### src/rtl/mem_bus_arbiter_if.sv
// Bus bundle between the fetch/memory stages, the arbiter and the memory port.
// The master modport is the arbiter's view; slave is the pipeline plus memory side.
interface mem_bus_arbiter_if;
  logic        ireq_valid;
  logic [63:0] ireq_addr;
  logic        iresp_addr_ok;
  logic        iresp_data_ok;
  logic [31:0] iresp_data;

  logic        dreq_valid;
  logic [63:0] dreq_addr;
  logic [2:0]  dreq_size;
  logic [7:0]  dreq_strobe;
  logic [63:0] dreq_data;
  logic        dresp_addr_ok;
  logic        dresp_data_ok;
  logic [63:0] dresp_data;

  logic        mreq_valid;
  logic        mreq_is_write;
  logic [63:0] mreq_addr;
  logic [2:0]  mreq_size;
  logic [7:0]  mreq_strobe;
  logic [63:0] mreq_data;
  logic        mresp_ready;
  logic [63:0] mresp_data;

  modport master (
    input  ireq_valid, ireq_addr,
    output iresp_addr_ok, iresp_data_ok, iresp_data,
    input  dreq_valid, dreq_addr, dreq_size, dreq_strobe, dreq_data,
    output dresp_addr_ok, dresp_data_ok, dresp_data,
    output mreq_valid, mreq_is_write, mreq_addr, mreq_size, mreq_strobe, mreq_data,
    input  mresp_ready, mresp_data
  );

  modport slave (
    output ireq_valid, ireq_addr,
    input  iresp_addr_ok, iresp_data_ok, iresp_data,
    output dreq_valid, dreq_addr, dreq_size, dreq_strobe, dreq_data,
    input  dresp_addr_ok, dresp_data_ok, dresp_data,
    input  mreq_valid, mreq_is_write, mreq_addr, mreq_size, mreq_strobe, mreq_data,
    output mresp_ready, mresp_data
  );
endinterface

### src/rtl/mem_bus_arbiter.sv
// Shares one memory port between ibus and dbus; one outstanding request at a time.
// Define MEM_ARB_ROUND_ROBIN_EN for alternating grants instead of dbus priority + starve limit.
module mem_bus_arbiter #(
  parameter int unsigned STARVE_LIMIT = 4
) (
  input logic                clk,
  input logic                reset,
  mem_bus_arbiter_if.master  bus_io
);

  typedef enum logic [1:0] {StIdle, StIBusy, StDBusy} state_e;

  state_e      state_q, state_d;
  logic [63:0] addr_q, addr_d;
  logic [2:0]  size_q, size_d;
  logic [7:0]  strobe_q, strobe_d;
  logic [63:0] wdata_q, wdata_d;
  logic        grant_i, grant_d;

`ifdef MEM_ARB_ROUND_ROBIN_EN
  logic last_dbus_q, last_dbus_d;
`else
  logic [3:0] starve_cnt_q, starve_cnt_d;
`endif

  // Arbitration is only evaluated while idle; busy-time requests are ignored.
  always_comb begin
    grant_i = 1'b0;
    grant_d = 1'b0;
    if (state_q == StIdle) begin
      if (bus_io.ireq_valid && bus_io.dreq_valid) begin
`ifdef MEM_ARB_ROUND_ROBIN_EN
        grant_i = last_dbus_q;
`else
        grant_i = (starve_cnt_q >= 4'(STARVE_LIMIT));
`endif
        grant_d = ~grant_i;
      end else begin
        grant_i = bus_io.ireq_valid;
        grant_d = bus_io.dreq_valid;
      end
    end
  end

  always_comb begin
    state_d  = state_q;
    addr_d   = addr_q;
    size_d   = size_q;
    strobe_d = strobe_q;
    wdata_d  = wdata_q;
`ifdef MEM_ARB_ROUND_ROBIN_EN
    last_dbus_d = last_dbus_q;
`else
    starve_cnt_d = starve_cnt_q;
`endif
    unique case (state_q)
      StIdle: begin
        if (grant_i) begin
          state_d  = StIBusy;
          addr_d   = bus_io.ireq_addr;
          size_d   = 3'd2;
          strobe_d = 8'h00;
          wdata_d  = 64'h0;
        end else if (grant_d) begin
          state_d  = StDBusy;
          addr_d   = bus_io.dreq_addr;
          size_d   = bus_io.dreq_size;
          strobe_d = bus_io.dreq_strobe;
          wdata_d  = bus_io.dreq_data;
        end
`ifdef MEM_ARB_ROUND_ROBIN_EN
        if (grant_i) last_dbus_d = 1'b0;
        else if (grant_d) last_dbus_d = 1'b1;
`else
        if (grant_i || !bus_io.ireq_valid) starve_cnt_d = 4'd0;
        else if (grant_d) starve_cnt_d = starve_cnt_q + 4'd1;
`endif
      end
      StIBusy, StDBusy: begin
        if (bus_io.mresp_ready) state_d = StIdle;
      end
      default: state_d = StIdle;
    endcase
  end

  always_ff @(posedge clk) begin
    if (reset) begin
      state_q  <= StIdle;
      addr_q   <= 64'h0;
      size_q   <= 3'd0;
      strobe_q <= 8'h00;
      wdata_q  <= 64'h0;
`ifdef MEM_ARB_ROUND_ROBIN_EN
      last_dbus_q <= 1'b0;
`else
      starve_cnt_q <= 4'd0;
`endif
    end else begin
      state_q  <= state_d;
      addr_q   <= addr_d;
      size_q   <= size_d;
      strobe_q <= strobe_d;
      wdata_q  <= wdata_d;
`ifdef MEM_ARB_ROUND_ROBIN_EN
      last_dbus_q <= last_dbus_d;
`else
      starve_cnt_q <= starve_cnt_d;
`endif
    end
  end

  assign bus_io.iresp_addr_ok = grant_i;
  assign bus_io.dresp_addr_ok = grant_d;
  assign bus_io.iresp_data_ok = (state_q == StIBusy) && bus_io.mresp_ready;
  assign bus_io.dresp_data_ok = (state_q == StDBusy) && bus_io.mresp_ready;

  // Responses read as zero outside their data_ok pulse.
  assign bus_io.iresp_data = !bus_io.iresp_data_ok ? 32'h0 :
                             addr_q[2] ? bus_io.mresp_data[63:32] : bus_io.mresp_data[31:0];
  assign bus_io.dresp_data = bus_io.dresp_data_ok ? bus_io.mresp_data : 64'h0;

  assign bus_io.mreq_valid    = (state_q != StIdle);
  assign bus_io.mreq_is_write = (strobe_q != 8'h00);
  assign bus_io.mreq_addr     = addr_q;
  assign bus_io.mreq_size     = size_q;
  assign bus_io.mreq_strobe   = strobe_q;
  assign bus_io.mreq_data     = wdata_q;

endmodule
### src/flat_wrapper.sv
// flat-port wrapper written by rule: the top's interface ports become plain ports
module mem_bus_arbiter_flat 
#(
  parameter int unsigned STARVE_LIMIT = 4
)
  (clk, reset, bus_io_ireq_valid, bus_io_ireq_addr, bus_io_iresp_addr_ok, bus_io_iresp_data_ok, bus_io_iresp_data, bus_io_dreq_valid, bus_io_dreq_addr, bus_io_dreq_size, bus_io_dreq_strobe, bus_io_dreq_data, bus_io_dresp_addr_ok, bus_io_dresp_data_ok, bus_io_dresp_data, bus_io_mreq_valid, bus_io_mreq_is_write, bus_io_mreq_addr, bus_io_mreq_size, bus_io_mreq_strobe, bus_io_mreq_data, bus_io_mresp_ready, bus_io_mresp_data);
  mem_bus_arbiter_if bus_io_i ();
  input logic clk;
  input logic reset;
  input wire logic [$bits(bus_io_i.ireq_valid)-1:0] bus_io_ireq_valid;
  input wire logic [$bits(bus_io_i.ireq_addr)-1:0] bus_io_ireq_addr;
  output wire logic [$bits(bus_io_i.iresp_addr_ok)-1:0] bus_io_iresp_addr_ok;
  output wire logic [$bits(bus_io_i.iresp_data_ok)-1:0] bus_io_iresp_data_ok;
  output wire logic [$bits(bus_io_i.iresp_data)-1:0] bus_io_iresp_data;
  input wire logic [$bits(bus_io_i.dreq_valid)-1:0] bus_io_dreq_valid;
  input wire logic [$bits(bus_io_i.dreq_addr)-1:0] bus_io_dreq_addr;
  input wire logic [$bits(bus_io_i.dreq_size)-1:0] bus_io_dreq_size;
  input wire logic [$bits(bus_io_i.dreq_strobe)-1:0] bus_io_dreq_strobe;
  input wire logic [$bits(bus_io_i.dreq_data)-1:0] bus_io_dreq_data;
  output wire logic [$bits(bus_io_i.dresp_addr_ok)-1:0] bus_io_dresp_addr_ok;
  output wire logic [$bits(bus_io_i.dresp_data_ok)-1:0] bus_io_dresp_data_ok;
  output wire logic [$bits(bus_io_i.dresp_data)-1:0] bus_io_dresp_data;
  output wire logic [$bits(bus_io_i.mreq_valid)-1:0] bus_io_mreq_valid;
  output wire logic [$bits(bus_io_i.mreq_is_write)-1:0] bus_io_mreq_is_write;
  output wire logic [$bits(bus_io_i.mreq_addr)-1:0] bus_io_mreq_addr;
  output wire logic [$bits(bus_io_i.mreq_size)-1:0] bus_io_mreq_size;
  output wire logic [$bits(bus_io_i.mreq_strobe)-1:0] bus_io_mreq_strobe;
  output wire logic [$bits(bus_io_i.mreq_data)-1:0] bus_io_mreq_data;
  input wire logic [$bits(bus_io_i.mresp_ready)-1:0] bus_io_mresp_ready;
  input wire logic [$bits(bus_io_i.mresp_data)-1:0] bus_io_mresp_data;
  assign bus_io_i.ireq_valid = bus_io_ireq_valid;
  assign bus_io_i.ireq_addr = bus_io_ireq_addr;
  assign bus_io_iresp_addr_ok = bus_io_i.iresp_addr_ok;
  assign bus_io_iresp_data_ok = bus_io_i.iresp_data_ok;
  assign bus_io_iresp_data = bus_io_i.iresp_data;
  assign bus_io_i.dreq_valid = bus_io_dreq_valid;
  assign bus_io_i.dreq_addr = bus_io_dreq_addr;
  assign bus_io_i.dreq_size = bus_io_dreq_size;
  assign bus_io_i.dreq_strobe = bus_io_dreq_strobe;
  assign bus_io_i.dreq_data = bus_io_dreq_data;
  assign bus_io_dresp_addr_ok = bus_io_i.dresp_addr_ok;
  assign bus_io_dresp_data_ok = bus_io_i.dresp_data_ok;
  assign bus_io_dresp_data = bus_io_i.dresp_data;
  assign bus_io_mreq_valid = bus_io_i.mreq_valid;
  assign bus_io_mreq_is_write = bus_io_i.mreq_is_write;
  assign bus_io_mreq_addr = bus_io_i.mreq_addr;
  assign bus_io_mreq_size = bus_io_i.mreq_size;
  assign bus_io_mreq_strobe = bus_io_i.mreq_strobe;
  assign bus_io_mreq_data = bus_io_i.mreq_data;
  assign bus_io_i.mresp_ready = bus_io_mresp_ready;
  assign bus_io_i.mresp_data = bus_io_mresp_data;
  mem_bus_arbiter #(.STARVE_LIMIT(STARVE_LIMIT)) u_core (.clk(clk), .reset(reset), .bus_io(bus_io_i));
endmodule
### config.mk
export PLATFORM = ihp-sg13g2
export DESIGN_NAME = mem_bus_arbiter_flat
export DESIGN_NICKNAME = d
export VERILOG_FILES = /design/src/rtl/mem_bus_arbiter_if.sv /design/src/rtl/mem_bus_arbiter.sv /design/src/flat_wrapper.sv
export SDC_FILE = /design/constraint.sdc
export NUM_CORES = 1
export LEC_CHECK = 0
export BUFFER_PORTS_ARGS = -buffer_cell sg13g2_buf_2
export CAP_MARGIN = 0
export CORE_UTILIZATION = 51
export CTS_CLUSTER_DIAMETER = 40
export DETAILED_ROUTE_END_ITERATION = 6
export GPL_ROUTABILITY_DRIVEN = 1
export PLACE_DENSITY = 0.95
export SETUP_SLACK_MARGIN = 0.4
export SLEW_MARGIN = 15
export SYNTH_ARGS = -nofsm -noshare
export SYNTH_HDL_FRONTEND = slang
export SYNTH_SLANG_ARGS = --single-unit
### constraint.sdc
create_clock -name clk -period 2.9 [get_ports clk]
set_input_delay 0.58 -clock clk [delete_from_list [all_inputs] [get_ports clk]]
set_output_delay 0.58 -clock clk [all_outputs]
set_load 0.02 [all_outputs]
==> results of run 1 <==
## cell type report
class,count,area (um^2)
tie cells,145,1050
multi-input cells,608,6040
clock buffers,49,1500
inverters,69,381
repair buffers,658,5720
clock inverters,15,81.6
flip-flops and latches,145,7100
fillers,1121,6450
## how the worst max path moves through the flow
| stage | startpoint | to | slack [ns] | cells after the start |
|---|---|---|---|---|
| after floorplan | bus_io_mresp_ready | bus_io_dresp_data[54] | 1.25 | 4 |
| after global placement | bus_io_mresp_ready | bus_io_dresp_data[30] | 0.88 | 7 |
| after detailed placement | bus_io_mresp_ready | bus_io_dresp_data[52] | 0.82 | 7 |
| after CTS | u_core.state_q[1]$_SDFFE_PP0P_ | bus_io_dresp_data[52] | 0.72 | 7 |
| after global routing | u_core.state_q[1]$_SDFFE_PP0P_ | bus_io_dresp_data[20] | 0.61 | 7 |
| final | u_core.state_q[1]$_SDFFE_PP0P_ | bus_io_dresp_data[50] | 0.70 | 7 |
## kinds of logic (layout without fill, tap and decap cells)
logic type	after synthesis	after routing	share of synthesized area
buffers and inverters	174	791	0.116
DFF	145	145	0.477
AOI/OAI and AO/OA	306	306	0.218
and+or+nand+nor	298	298	0.184
xor gates and xnor gates	4	4	0.00390
other	1	145	0.000488
## per-stage QoR
stage	std cells	utilization	instance area, um^2	power (W)
6_report	1689	0.772	21900	0.00632
5_1_grt	1689	0.772	21900	0.00652
4_1_cts	1689	0.772	21900	0.00632
3_5_place_dp	1625	0.716	20300	0.00392
3_3_place_gp	1625	0.716	20300	0.00388
2_1_floorplan	1072	-	15900	0.00354
## routing by layer
metal | GRT usage | vias to the layer above | part of all wire
Metal1 | - | 4743 | -
Metal2 | 0.387 | 4687 | 0.48
Metal3 | 0.255 | 570 | 0.46
Metal4 | 0.00535 | 12 | 0.062
Metal5 | 0 | - | 0.0023
## critical path: stages (launching register included)
cell and delay [ns]:
dfrbpq_1 0.20, nor2b_1 0.15, and2_1 0.20, buf_1 0.17, buf_1 0.15, buf_1 0.17
and2_1 0.12, buf_2 0.10
## Yosys cell counts
cell / number
a221oi_1: 64
dfrbpq_1: 145
nor2_2: 2
a21oi_1: 107
nand2b_1: 3
nor4_1: 2
xnor2_1: 4
and3_1: 65
nor2_1: 99
a22oi_1: 68
nand3_1: 3
nand2_1: 18
buf_4: 17
buf_1: 33
inv_1: 68
nand4_1: 1
tiehi: 1
buf_2: 39
inv_4: 1
nand2_2: 1
buf_16: 6
buf_8: 10
nor2b_1: 2
and2_1: 102
o21ai_1: 67
## sequential cells by signal, indices dropped and copies added, names as in the netlist
register and flops:
u_core.state_q 2, u_core.bus_io.mreq_addr 64, u_core.bus_io.mreq_data 64, u_core.starve_cnt_q 4, u_core.bus_io.mreq_size 3, u_core.bus_io.mreq_strobe 8
## power breakdown
group	internal (W)	switching, W
registers	0.00291	0.0000623
clock network	0.00165	0.000735
logic	0.000377	0.000587
total	0.00494	0.00138
## cells in the final DEF, fill, tap and decap left out, drive strengths merged
master / netlist / routed
nor2: 101 / 101
nor4: 2 / 2
a221oi: 64 / 64
o21ai: 67 / 67
dfrbpq: 145 / 145
nand3: 3 / 3
a21oi: 107 / 107
inv: 69 / 84
xnor2: 4 / 4
nand4: 1 / 1
nand2b: 3 / 3
and2: 102 / 102
a22oi: 68 / 68
tiehi: 1 / 145
nand2: 19 / 19
buf: 105 / 707
nor2b: 2 / 2
and3: 65 / 65
==> out/results.ini, run 1 <==
[clock_network]
hold_buffers = 0
cts_max_level = 5
post_cts_resized = 0
clk-insertion-delay-late_ns = 0.37
clock_path_buffers = 3
path_clk_slew_ns = 0.02
cts_num_sinks = 145
cts_tree = done
root_buffer = buf_8
postCtsSetupRepairBufs = 0
cts_made_buffers = 49

[placement]
place_congestion = 0.636
post-place-ws_ns = 0.817
dp_hpwl_um = 42400
port-buffer-count = 512

[drt]
post_drt_wl_per_cell_um = 31.1
ant_nets = 0
first_pass_iters = 5
vias_per_cell = 5.93
routed_wl_um = 52600
drtIter0Drc = 890
metal3_length_um = 24100
dr_wl_metal4_um = 3280
route.vias.total = 10000
drc = 0
metal2Wirelength_um = 25100

[die]
die_h_um = 206
start_util = 0.525
rows = 44
tapcell.inserted = 0
die_w_um = 206
num_io_pins = 513
dieArea_um2 = 42400
core_um2 = 28300

[timing]
period_minus_slack_ns = 2.20
setup_viol = 0
finalCritPeriodShare = 0.760
drv_fanout = 1
final.setup_skew_ns = 0.00429
worst_slack_ns = 0.697
slew_headroom = 0.824
max_freq_mhz = 454
rsz0062_at_grt = no
fin_hold_ws_ns = 0.299
tns_ns = 0
hold_viol = 0
worst_pin_slew_ns = 0.441
slew_violations = 0

[global_route]
grt_pass1_vias = 9659
grt_max_degree = 17
grt_pass1_wl_um = 75500
antenna_found_initial = 0
grt_use_total = 0.158
overflow = 0

[status]
status = finished, violations left
violations = max-fanout violations

[synthesis]
syn_area_um2 = 14900
synth_cell_type_count = 25
synth_top_area_share = 0.477
syn_inst = 928
yosysTopAreaCell = dfrbpq_1
syn_area_per_cell_um2 = 16.0
ys_top_cells_by_area = dfrbpq_1 (48%), a21oi_1 (6.5%), a221oi_1 (6.2%), and2_1 (6.2%), and3_1 (5.5%)
yosysSeqAreaShare = 0.477
yosys_register_bits = 145
synth-warning-count = 1

[critical_path]
cp_max_fo = 8
worst_setup_path_start_kind = flop
path_class = reg -> out
reg2reg_depth = 10
timing.rr.end = u_core.bus_io.mreq_addr[8]$_SDFFE_PP0P_
rrSetupSlack_ns = 1.10
critPathCaptureType = primary output
required_ns = 2.32
timing.rr.start = u_core.state_q[1]$_SDFFE_PP0P_
arrival_ns = 1.62

[layout]
drive_above_1_share = 0.338
synthToLayoutAreaGrowth_pct = 47.1
nets = 1948
antennaDiodeCount = 0

[job]
maxCapViolCount = 0

[power]
power_density_nw_per_um2 = 289
ir_drop_v = 0.00807
p_leak_nw = 597

[hold_path]
holdCritStartpoint = u_core.bus_io.mreq_addr[17]$_SDFFE_PP0P_
min_path_type = reg -> reg
holdPathEnd = u_core.bus_io.mreq_addr[17]$_SDFFE_PP0P_
hold_path_depth = 2

(Power assumes the default switching activity.)
==> inputs of run 2 (changes only) <==
--- a/config.mk
+++ b/config.mk
@@ -5,13 +5,14 @@
 export SDC_FILE = /design/constraint.sdc
 export NUM_CORES = 1
 export LEC_CHECK = 0
+export ABC_AREA = 1
 export BUFFER_PORTS_ARGS = -buffer_cell sg13g2_buf_2
 export CAP_MARGIN = 0
-export CORE_UTILIZATION = 51
+export CORE_UTILIZATION = 43
 export CTS_CLUSTER_DIAMETER = 40
 export DETAILED_ROUTE_END_ITERATION = 6
 export GPL_ROUTABILITY_DRIVEN = 1
-export PLACE_DENSITY = 0.95
+export PLACE_DENSITY = 0.87
 export SETUP_SLACK_MARGIN = 0.4
 export SLEW_MARGIN = 15
 export SYNTH_ARGS = -nofsm -noshare
==> constraint.sdc (replaced) <==
create_clock -name clk -period 1.9 [get_ports clk]
set_input_delay 0.38 -clock clk [delete_from_list [all_inputs] [get_ports clk]]
set_output_delay 0.38 -clock clk [all_outputs]
set_load 0.02 [all_outputs]
==> out/results.ini, run 2 <==
[die]
start_util = 0.438  ; -0.0871
die_w_um = 227  ; +10%
core_um2 = 36200  ; +28%
die_h_um = 227  ; +10%
num_io_pins = 513  ; unchanged
tapcell.inserted = 0  ; unchanged
dieArea_um2 = 51500  ; +22%
rows = 50  ; +14%

[power]
power_density_nw_per_um2 = 406  ; +41%
p_leak_nw = 933  ; +56%
switching_power_w = 0.00246  ; +77%
switching_share = 0.238  ; +0.0190
p_comb_frac = 0.190  ; +0.037
intPower_w = 0.00787  ; +59%
power_frac_seq = 0.446  ; -0.024
clkPwrFrac = 0.364  ; -0.013
ir_drop_v = 0.00768  ; -4.8%

[synthesis]
syn_area_um2 = 15900  ; +6.5%
synth_top_area_share = 0.448  ; -0.0294
yosys_register_bits = 145  ; unchanged
synth_most_common_cell = nand2_1
yosys-top-cells-count = nand2_1 (207), a21oi_1 (173), nor2b_1 (161)
ys_top_cells_by_area = dfrbpq_1 (45%), a21oi_1 (9.9%), nand2_1 (9.5%), nor2b_1 (9.2%), nor2_1 (4.6%)
syn_area_per_cell_um2 = 13.8  ; -14%
yosysSeqAreaShare = 0.448  ; -0.0294
yosysTopAreaCell = dfrbpq_1
synth-warning-count = 1  ; unchanged
synth_top_flop_cell = dfrbpq_1
synth_cell_type_count = 24  ; -4.0%
syn_inst = 1153  ; +24%

[critical_path]
required_ns = 1.52  ; -0.80 ns
path_class = reg -> out
path_cells = inv_2 > nor3_2 > inv_4 > buf_1 > buf_16 > nor2_1 > buf_2
arrival_ns = 1.33  ; -0.29 ns
critPathMaxStageDelay_ns = 0.22  ; +0.02 ns
rrSetupSlack_ns = 0.30  ; -0.80 ns
cp_max_fo = 8  ; unchanged
slowest_stage = dfrbpq_2
critPathCaptureType = primary output
worst_setup_path_start_kind = flop

[clock_network]
path_clk_slew_ns = 0.03  ; about the same
cts_max_level = 5  ; unchanged
root_buffer = buf_8
hold_buffers = 0  ; unchanged
clk-insertion-delay-late_ns = 0.38  ; about the same
cts_made_buffers = 49  ; unchanged
clock_path_buffers = 3  ; unchanged
cts_num_sinks = 145  ; unchanged
cts_tree = done

[layout]
synthToLayoutAreaGrowth_pct = 60.2
seq_area_um2 = 7110  ; about the same
nets = 2232  ; +15%
nFillCells = 1588  ; +42%
antennaDiodeCount = 0  ; unchanged
final_cell_mix = buf_2 (501), nand2_1 (206), a21oi_1 (168), tiehi (145), dfrbpq_1 (142)
instances_no_fill = 1973  ; +17%
drive_above_1_share = 0.382  ; +0.0436
final_common_cell = buf_2
multi_input_area_um2 = 7170  ; +19%

[drt]
dr_wl_metal4_um = 7590  ; +130%
routed_wl_um = 63800  ; +21%
post_drt_wl_per_cell_um = 32.3  ; +3.8%
first_pass_iters = 5  ; unchanged
drtIter0Drc = 1009  ; +13%
metal3_length_um = 25100  ; +4.2%
route.vias.total = 11600  ; +16%
drc = 0  ; unchanged
metal2Wirelength_um = 31000  ; +23%
vias_per_cell = 5.90  ; -0.50%
ant_nets = 0  ; unchanged

[global_route]
antenna_found_initial = 0  ; unchanged
grt_pass1_vias = 10500  ; +8.7%
grt_use_total = 0.134  ; -0.0248
overflow = 0  ; unchanged
grt_max_degree = 17  ; unchanged
grt_pass1_wl_um = 78900  ; +4.5%

[timing]
worst_slack_ns = 0.187  ; -0.510 ns
final.setup_skew_ns = 0.0114  ; +0.00713 ns
period_minus_slack_ns = 1.71
worst_pin_slew_ns = 0.234  ; -0.207 ns
fin_hold_ws_ns = 0.192  ; -0.107 ns
finalCritPeriodShare = 0.902
slew_headroom = 0.907  ; +0.0826
slew_violations = 0  ; unchanged
setup_viol = 0  ; unchanged
drv_fanout = 1  ; unchanged
hold_viol = 0  ; unchanged
max_freq_mhz = 584
rsz0062_at_grt = yes
tns_ns = 0  ; unchanged

[placement]
port-buffer-count = 512  ; unchanged
place_congestion = 0.616  ; -3.2%
dp_hpwl_um = 42400  ; about the same
dp_cells = 1865  ; +15%
post-place-ws_ns = 0.294  ; -0.523 ns

[status]
violations = max-fanout violations
status = finished, violations left

[hold_path]
min_path_type = in -> reg

[job]
maxCapViolCount = 0  ; unchanged

==> run 2: changes by cell type in the layout (fill, tap and decap cells not counted), sizes merged, moves of 38 or more <==
cell,previous run,this run
nand2,19,208
nor2b,2,161
and2,102,0
nand3,3,78
a22oi,68,0
a21oi,107,173
o21ai,67,1
a221oi,64,0
and3,65,1
nand4,1,64
buf,707,763
inv,84,122
==> run 2: critical path, delay by kind of cell, from the launching register on <==
| kind | cells | cell delay, ns |
|---|---|---|
| flip-flops | 1 | 0.22 |
| AND/OR/NAND/NOR | 2 | 0.24 |
| buffers and inverters | 5 | 0.50 |
==> run 2: worst paths after layout <==
path,cells after the start,startpoint,to
setup / recovery,7,u_core.state_q[0]$_SDFFE_PP0P_,bus_io_iresp_data[16]
hold / removal,3,bus_io_dreq_data[13],u_core.bus_io.mreq_data[13]$_SDFFE_PP0P_
setup reg to reg,11,u_core.state_q[1]$_SDFFE_PP0P_,u_core.bus_io.mreq_data[1]$_SDFFE_PP0P_
hold reg to reg,2,u_core.starve_cnt_q[3]$_SDFFE_PP0P_,u_core.starve_cnt_q[3]$_SDFFE_PP0P_
==> run 2: per-layer routing <==
metal	up-vias	part of all wire	track usage
Metal5	-	0.0024	0
Metal4	38	0.12	0.00654
Metal2	5385	0.49	0.334
Metal3	906	0.39	0.207
Metal1	5308	-	-
==> run 2: cell families (layout without fill, tap and decap cells) <==
group | Yosys count | in the layout | share of synthesized area
and+or+nand+nor | 623 | 623 | 0.329
buffers and inverters | 209 | 885 | 0.122
AOI/OAI and AO/OA | 175 | 175 | 0.100
DFF | 145 | 145 | 0.448
other | 1 | 145 | 0.000458
==> run 2: timing repair <==
action                     4_1_cts  5_1_grt
pin swaps                       11       27
setup endpoints to repair      102      215
resized for setup               94      207
gates cloned                     0        0
setup buffers                   29       15
==> run 2: per-stage QoR <==
step,power [W],instance area [um^2],util
3_5_place_dp,0.00623,21400,0.591
2_1_floorplan,0.00562,16900,-
5_1_grt,0.0107,25400,0.702
3_3_place_gp,0.00618,21400,0.591
4_1_cts,0.0100,23800,0.657
6_report,0.0103,25400,0.702
==> run 2: area by class of cell <==
| class | count | share of cell area |
|---|---|---|
| Multi-Input combinational cell | 798 | 0.282 |
| Timing Repair Buffer | 714 | 0.310 |
| Clock buffer | 49 | 0.0592 |
| Clock inverter | 15 | 0.00321 |
| Tie cell | 145 | 0.0414 |
| Sequential cell | 145 | 0.280 |
| Inverter | 107 | 0.0244 |
==> run 2: power groups by stage <==
stage               Sequential, W  Combinational [W]  Clock (W)
floorplan                 0.00474           0.000882          0
global placement          0.00461            0.00157          0
detailed placement        0.00462            0.00162          0
CTS                       0.00459            0.00171    0.00371
global route              0.00462            0.00210    0.00394
finish                    0.00460            0.00197    0.00376
==> inputs of run 3 (changes only) <==
--- a/config.mk
+++ b/config.mk
@@ -8,6 +8,7 @@
 export ABC_AREA = 1
 export BUFFER_PORTS_ARGS = -buffer_cell sg13g2_buf_2
 export CAP_MARGIN = 0
+export CORE_ASPECT_RATIO = 0.6
 export CORE_UTILIZATION = 43
 export CTS_CLUSTER_DIAMETER = 40
 export DETAILED_ROUTE_END_ITERATION = 6
==> out/results.ini, run 3 (synthesis gave the netlist of run 2 again) <==
[power]
power_density_nw_per_um2 = 406  ; about the same
ir_drop_v = 0.00631  ; -18%
power_w = 0.0102  ; -1.6%
p_leak_nw = 884  ; -5.2%

[hold_path]
holdPathEnd = u_core.bus_io.mreq_data[2]$_SDFFE_PP0P_
min_path_type = in -> reg
holdCritStartpoint = bus_io_dreq_data[2]
hold_path_depth = 3  ; unchanged

[layout]
postLayoutCellArea_um2 = 25000  ; -1.5%
antennaDiodeCount = 0  ; unchanged
synthToLayoutAreaGrowth_pct = 57.7
final_cell_mix = buf_2 (521), nand2_1 (206), a21oi_1 (170), tiehi (145), dfrbpq_1 (142)
final_core_util = 0.704  ; +0.00269
seq_area_um2 = 7110  ; unchanged
multi_input_area_um2 = 7090  ; -1.0%
instances_no_fill = 1971  ; -0.10%
final_common_cell = buf_2
nFillCells = 1649  ; +3.8%
nets = 2230  ; -0.090%
drive_above_1_share = 0.378  ; -0.00367

[status]
status = finished, violations left
violations = max-fanout violations

[critical_path]
slowest_stage = dfrbpq_2
timing.rr.end = u_core.bus_io.mreq_addr[59]$_SDFFE_PP0P_
cp_max_fo = 8  ; unchanged
path_class = reg -> out
reg2reg_depth = 13  ; +2
path_cells = buf_2 > nor3_2 > inv_4 > buf_4 > nor2_1 > buf_2
timing.rr.start = u_core.state_q[0]$_SDFFE_PP0P_
path_buf_inv = 4  ; -1
worst_setup_path_start_kind = flop
rrSetupSlack_ns = 0.40  ; +0.10 ns
timing.critical_path.mode_cell = buf_2
startpoint = u_core.state_q[1]$_SDFFE_PP0P_
critPathMaxStageDelay_ns = 0.19  ; -0.03 ns
arrival_ns = 1.26  ; -0.07 ns
critPathCaptureType = primary output
worst_path_dominant_cell_family = buffers and inverters
required_ns = 1.52  ; about the same

[die]
start_util = 0.447  ; +0.00851
tapcell.inserted = 0  ; unchanged
die_h_um = 184  ; -19%
die_w_um = 283  ; +25%
rows = 38  ; -24%
num_io_pins = 513  ; unchanged
core_um2 = 35500  ; -1.9%
dieArea_um2 = 52000  ; +0.86%

[timing]
tns_ns = 0  ; unchanged
worst_pin_slew_ns = 0.217  ; -0.0163 ns
slew_headroom = 0.913  ; +0.00652
final.setup_skew_ns = 0.0208  ; +0.00942 ns
period_minus_slack_ns = 1.64  ; -0.0689 ns
rsz0062_at_grt = yes
max_freq_mhz = 608  ; +4.2%
finalCritPeriodShare = 0.865  ; -0.0362
slew_violations = 0  ; unchanged
hold_viol = 0  ; unchanged
drv_fanout = 1  ; unchanged
setup_viol = 0  ; unchanged

[global_route]
grt_use_total = 0.128  ; -0.00589
grt_pass1_vias = 10500  ; +0.24%
overflow = 0  ; unchanged
antenna_found_initial = 0  ; unchanged
grt_max_degree = 17  ; unchanged
grt_pass1_wl_um = 76500  ; -3.0%

[placement]
dp_hpwl_um = 42300  ; -0.17%
dp_cells = 1874  ; +0.48%
placed_area_um2 = 21500  ; +0.36%
place_congestion = 0.627  ; +1.8%
port-buffer-count = 512  ; unchanged

[clock_network]
path_clk_slew_ns = 0.02  ; about the same
root_buffer = buf_8
cts_made_buffers = 49  ; unchanged
cts_num_sinks = 145  ; unchanged
cts_tree = done
cts_max_level = 5  ; unchanged
clk-insertion-delay-late_ns = 0.38  ; about the same
hold_buffers = 0  ; unchanged
clock_path_buffers = 3  ; unchanged

[drt]
vias_per_cell = 5.46  ; -7.4%
ant_nets = 0  ; unchanged
first_pass_iters = 5  ; unchanged
route.vias.total = 10800  ; -7.5%
post_drt_wl_per_cell_um = 28.2  ; -13%
drc = 0  ; unchanged
routed_wl_um = 55600  ; -13%
drtIter0Drc = 771  ; -24%

[job]
maxCapViolCount = 0  ; unchanged

==> run 3: worst reg2reg max path, stage delays in order (launching register included) <==
cell	delay (ns)
dfrbpq_2	0.20
buf_1	0.08
buf_2	0.08
nor2_2	0.10
buf_2	0.12
buf_2	0.08
o21ai_1	0.09
buf_8	0.12
buf_8	0.08
buf_16	0.08
buf_16	0.08
buf_8	0.08
a21oi_1	0.08
nor2b_1	0.12
==> run 3: layout make-up <==
cell class | count | share of cell area
sequential | 145 | 0.284
tie | 145 | 0.0421
timing repair buffer | 712 | 0.302
inverter | 107 | 0.0249
multi-input combinational | 798 | 0.284
clock inverter | 15 | 0.00326
clock buffer | 49 | 0.0601
==> run 3: timing repair <==
action / CTS / global route
gates resized for setup: 123 / 150
pin swaps: 20 / 22
setup endpoints to repair: 100 / 209
setup buffers: 22 / 11
==> run 3: per-layer routing <==
layer,up-vias,global-route usage,wire length [um]
Metal1,5303,-,-
Metal2,4953,0.313,28800
Metal3,508,0.197,23000
Metal4,2,0.0135,3740
Metal5,-,0.00151,67
==> run 3: worst max-delay path by stage <==
stage,end,cells after the start,slack (ns)
floorplan,bus_io_dresp_data[35],5,0.52
global route,bus_io_iresp_data[28],6,0.19
finish,bus_io_iresp_data[30],6,0.26
CTS,bus_io_dresp_data_ok,9,0.30
detailed placement,bus_io_iresp_data[10],7,0.30
global placement,bus_io_iresp_data[8],7,0.33
==> run 3: through the flow <==
stage               worst slack [ns]  hold slack (ns)
floorplan                      0.523            0.265
global placement               0.327            0.277
detailed placement             0.301            0.286
CTS                            0.295            0.151
global route                   0.188            0.141
finish                         0.256            0.185
==> run 3: power breakdown <==
part	total [W]	internal (W)	switching, W
clock	0.00364	0.00252	0.00112
combinational	0.00193	0.000886	0.00104
sequential	0.00459	0.00448	0.000105
total	0.0102	0.00789	0.00227
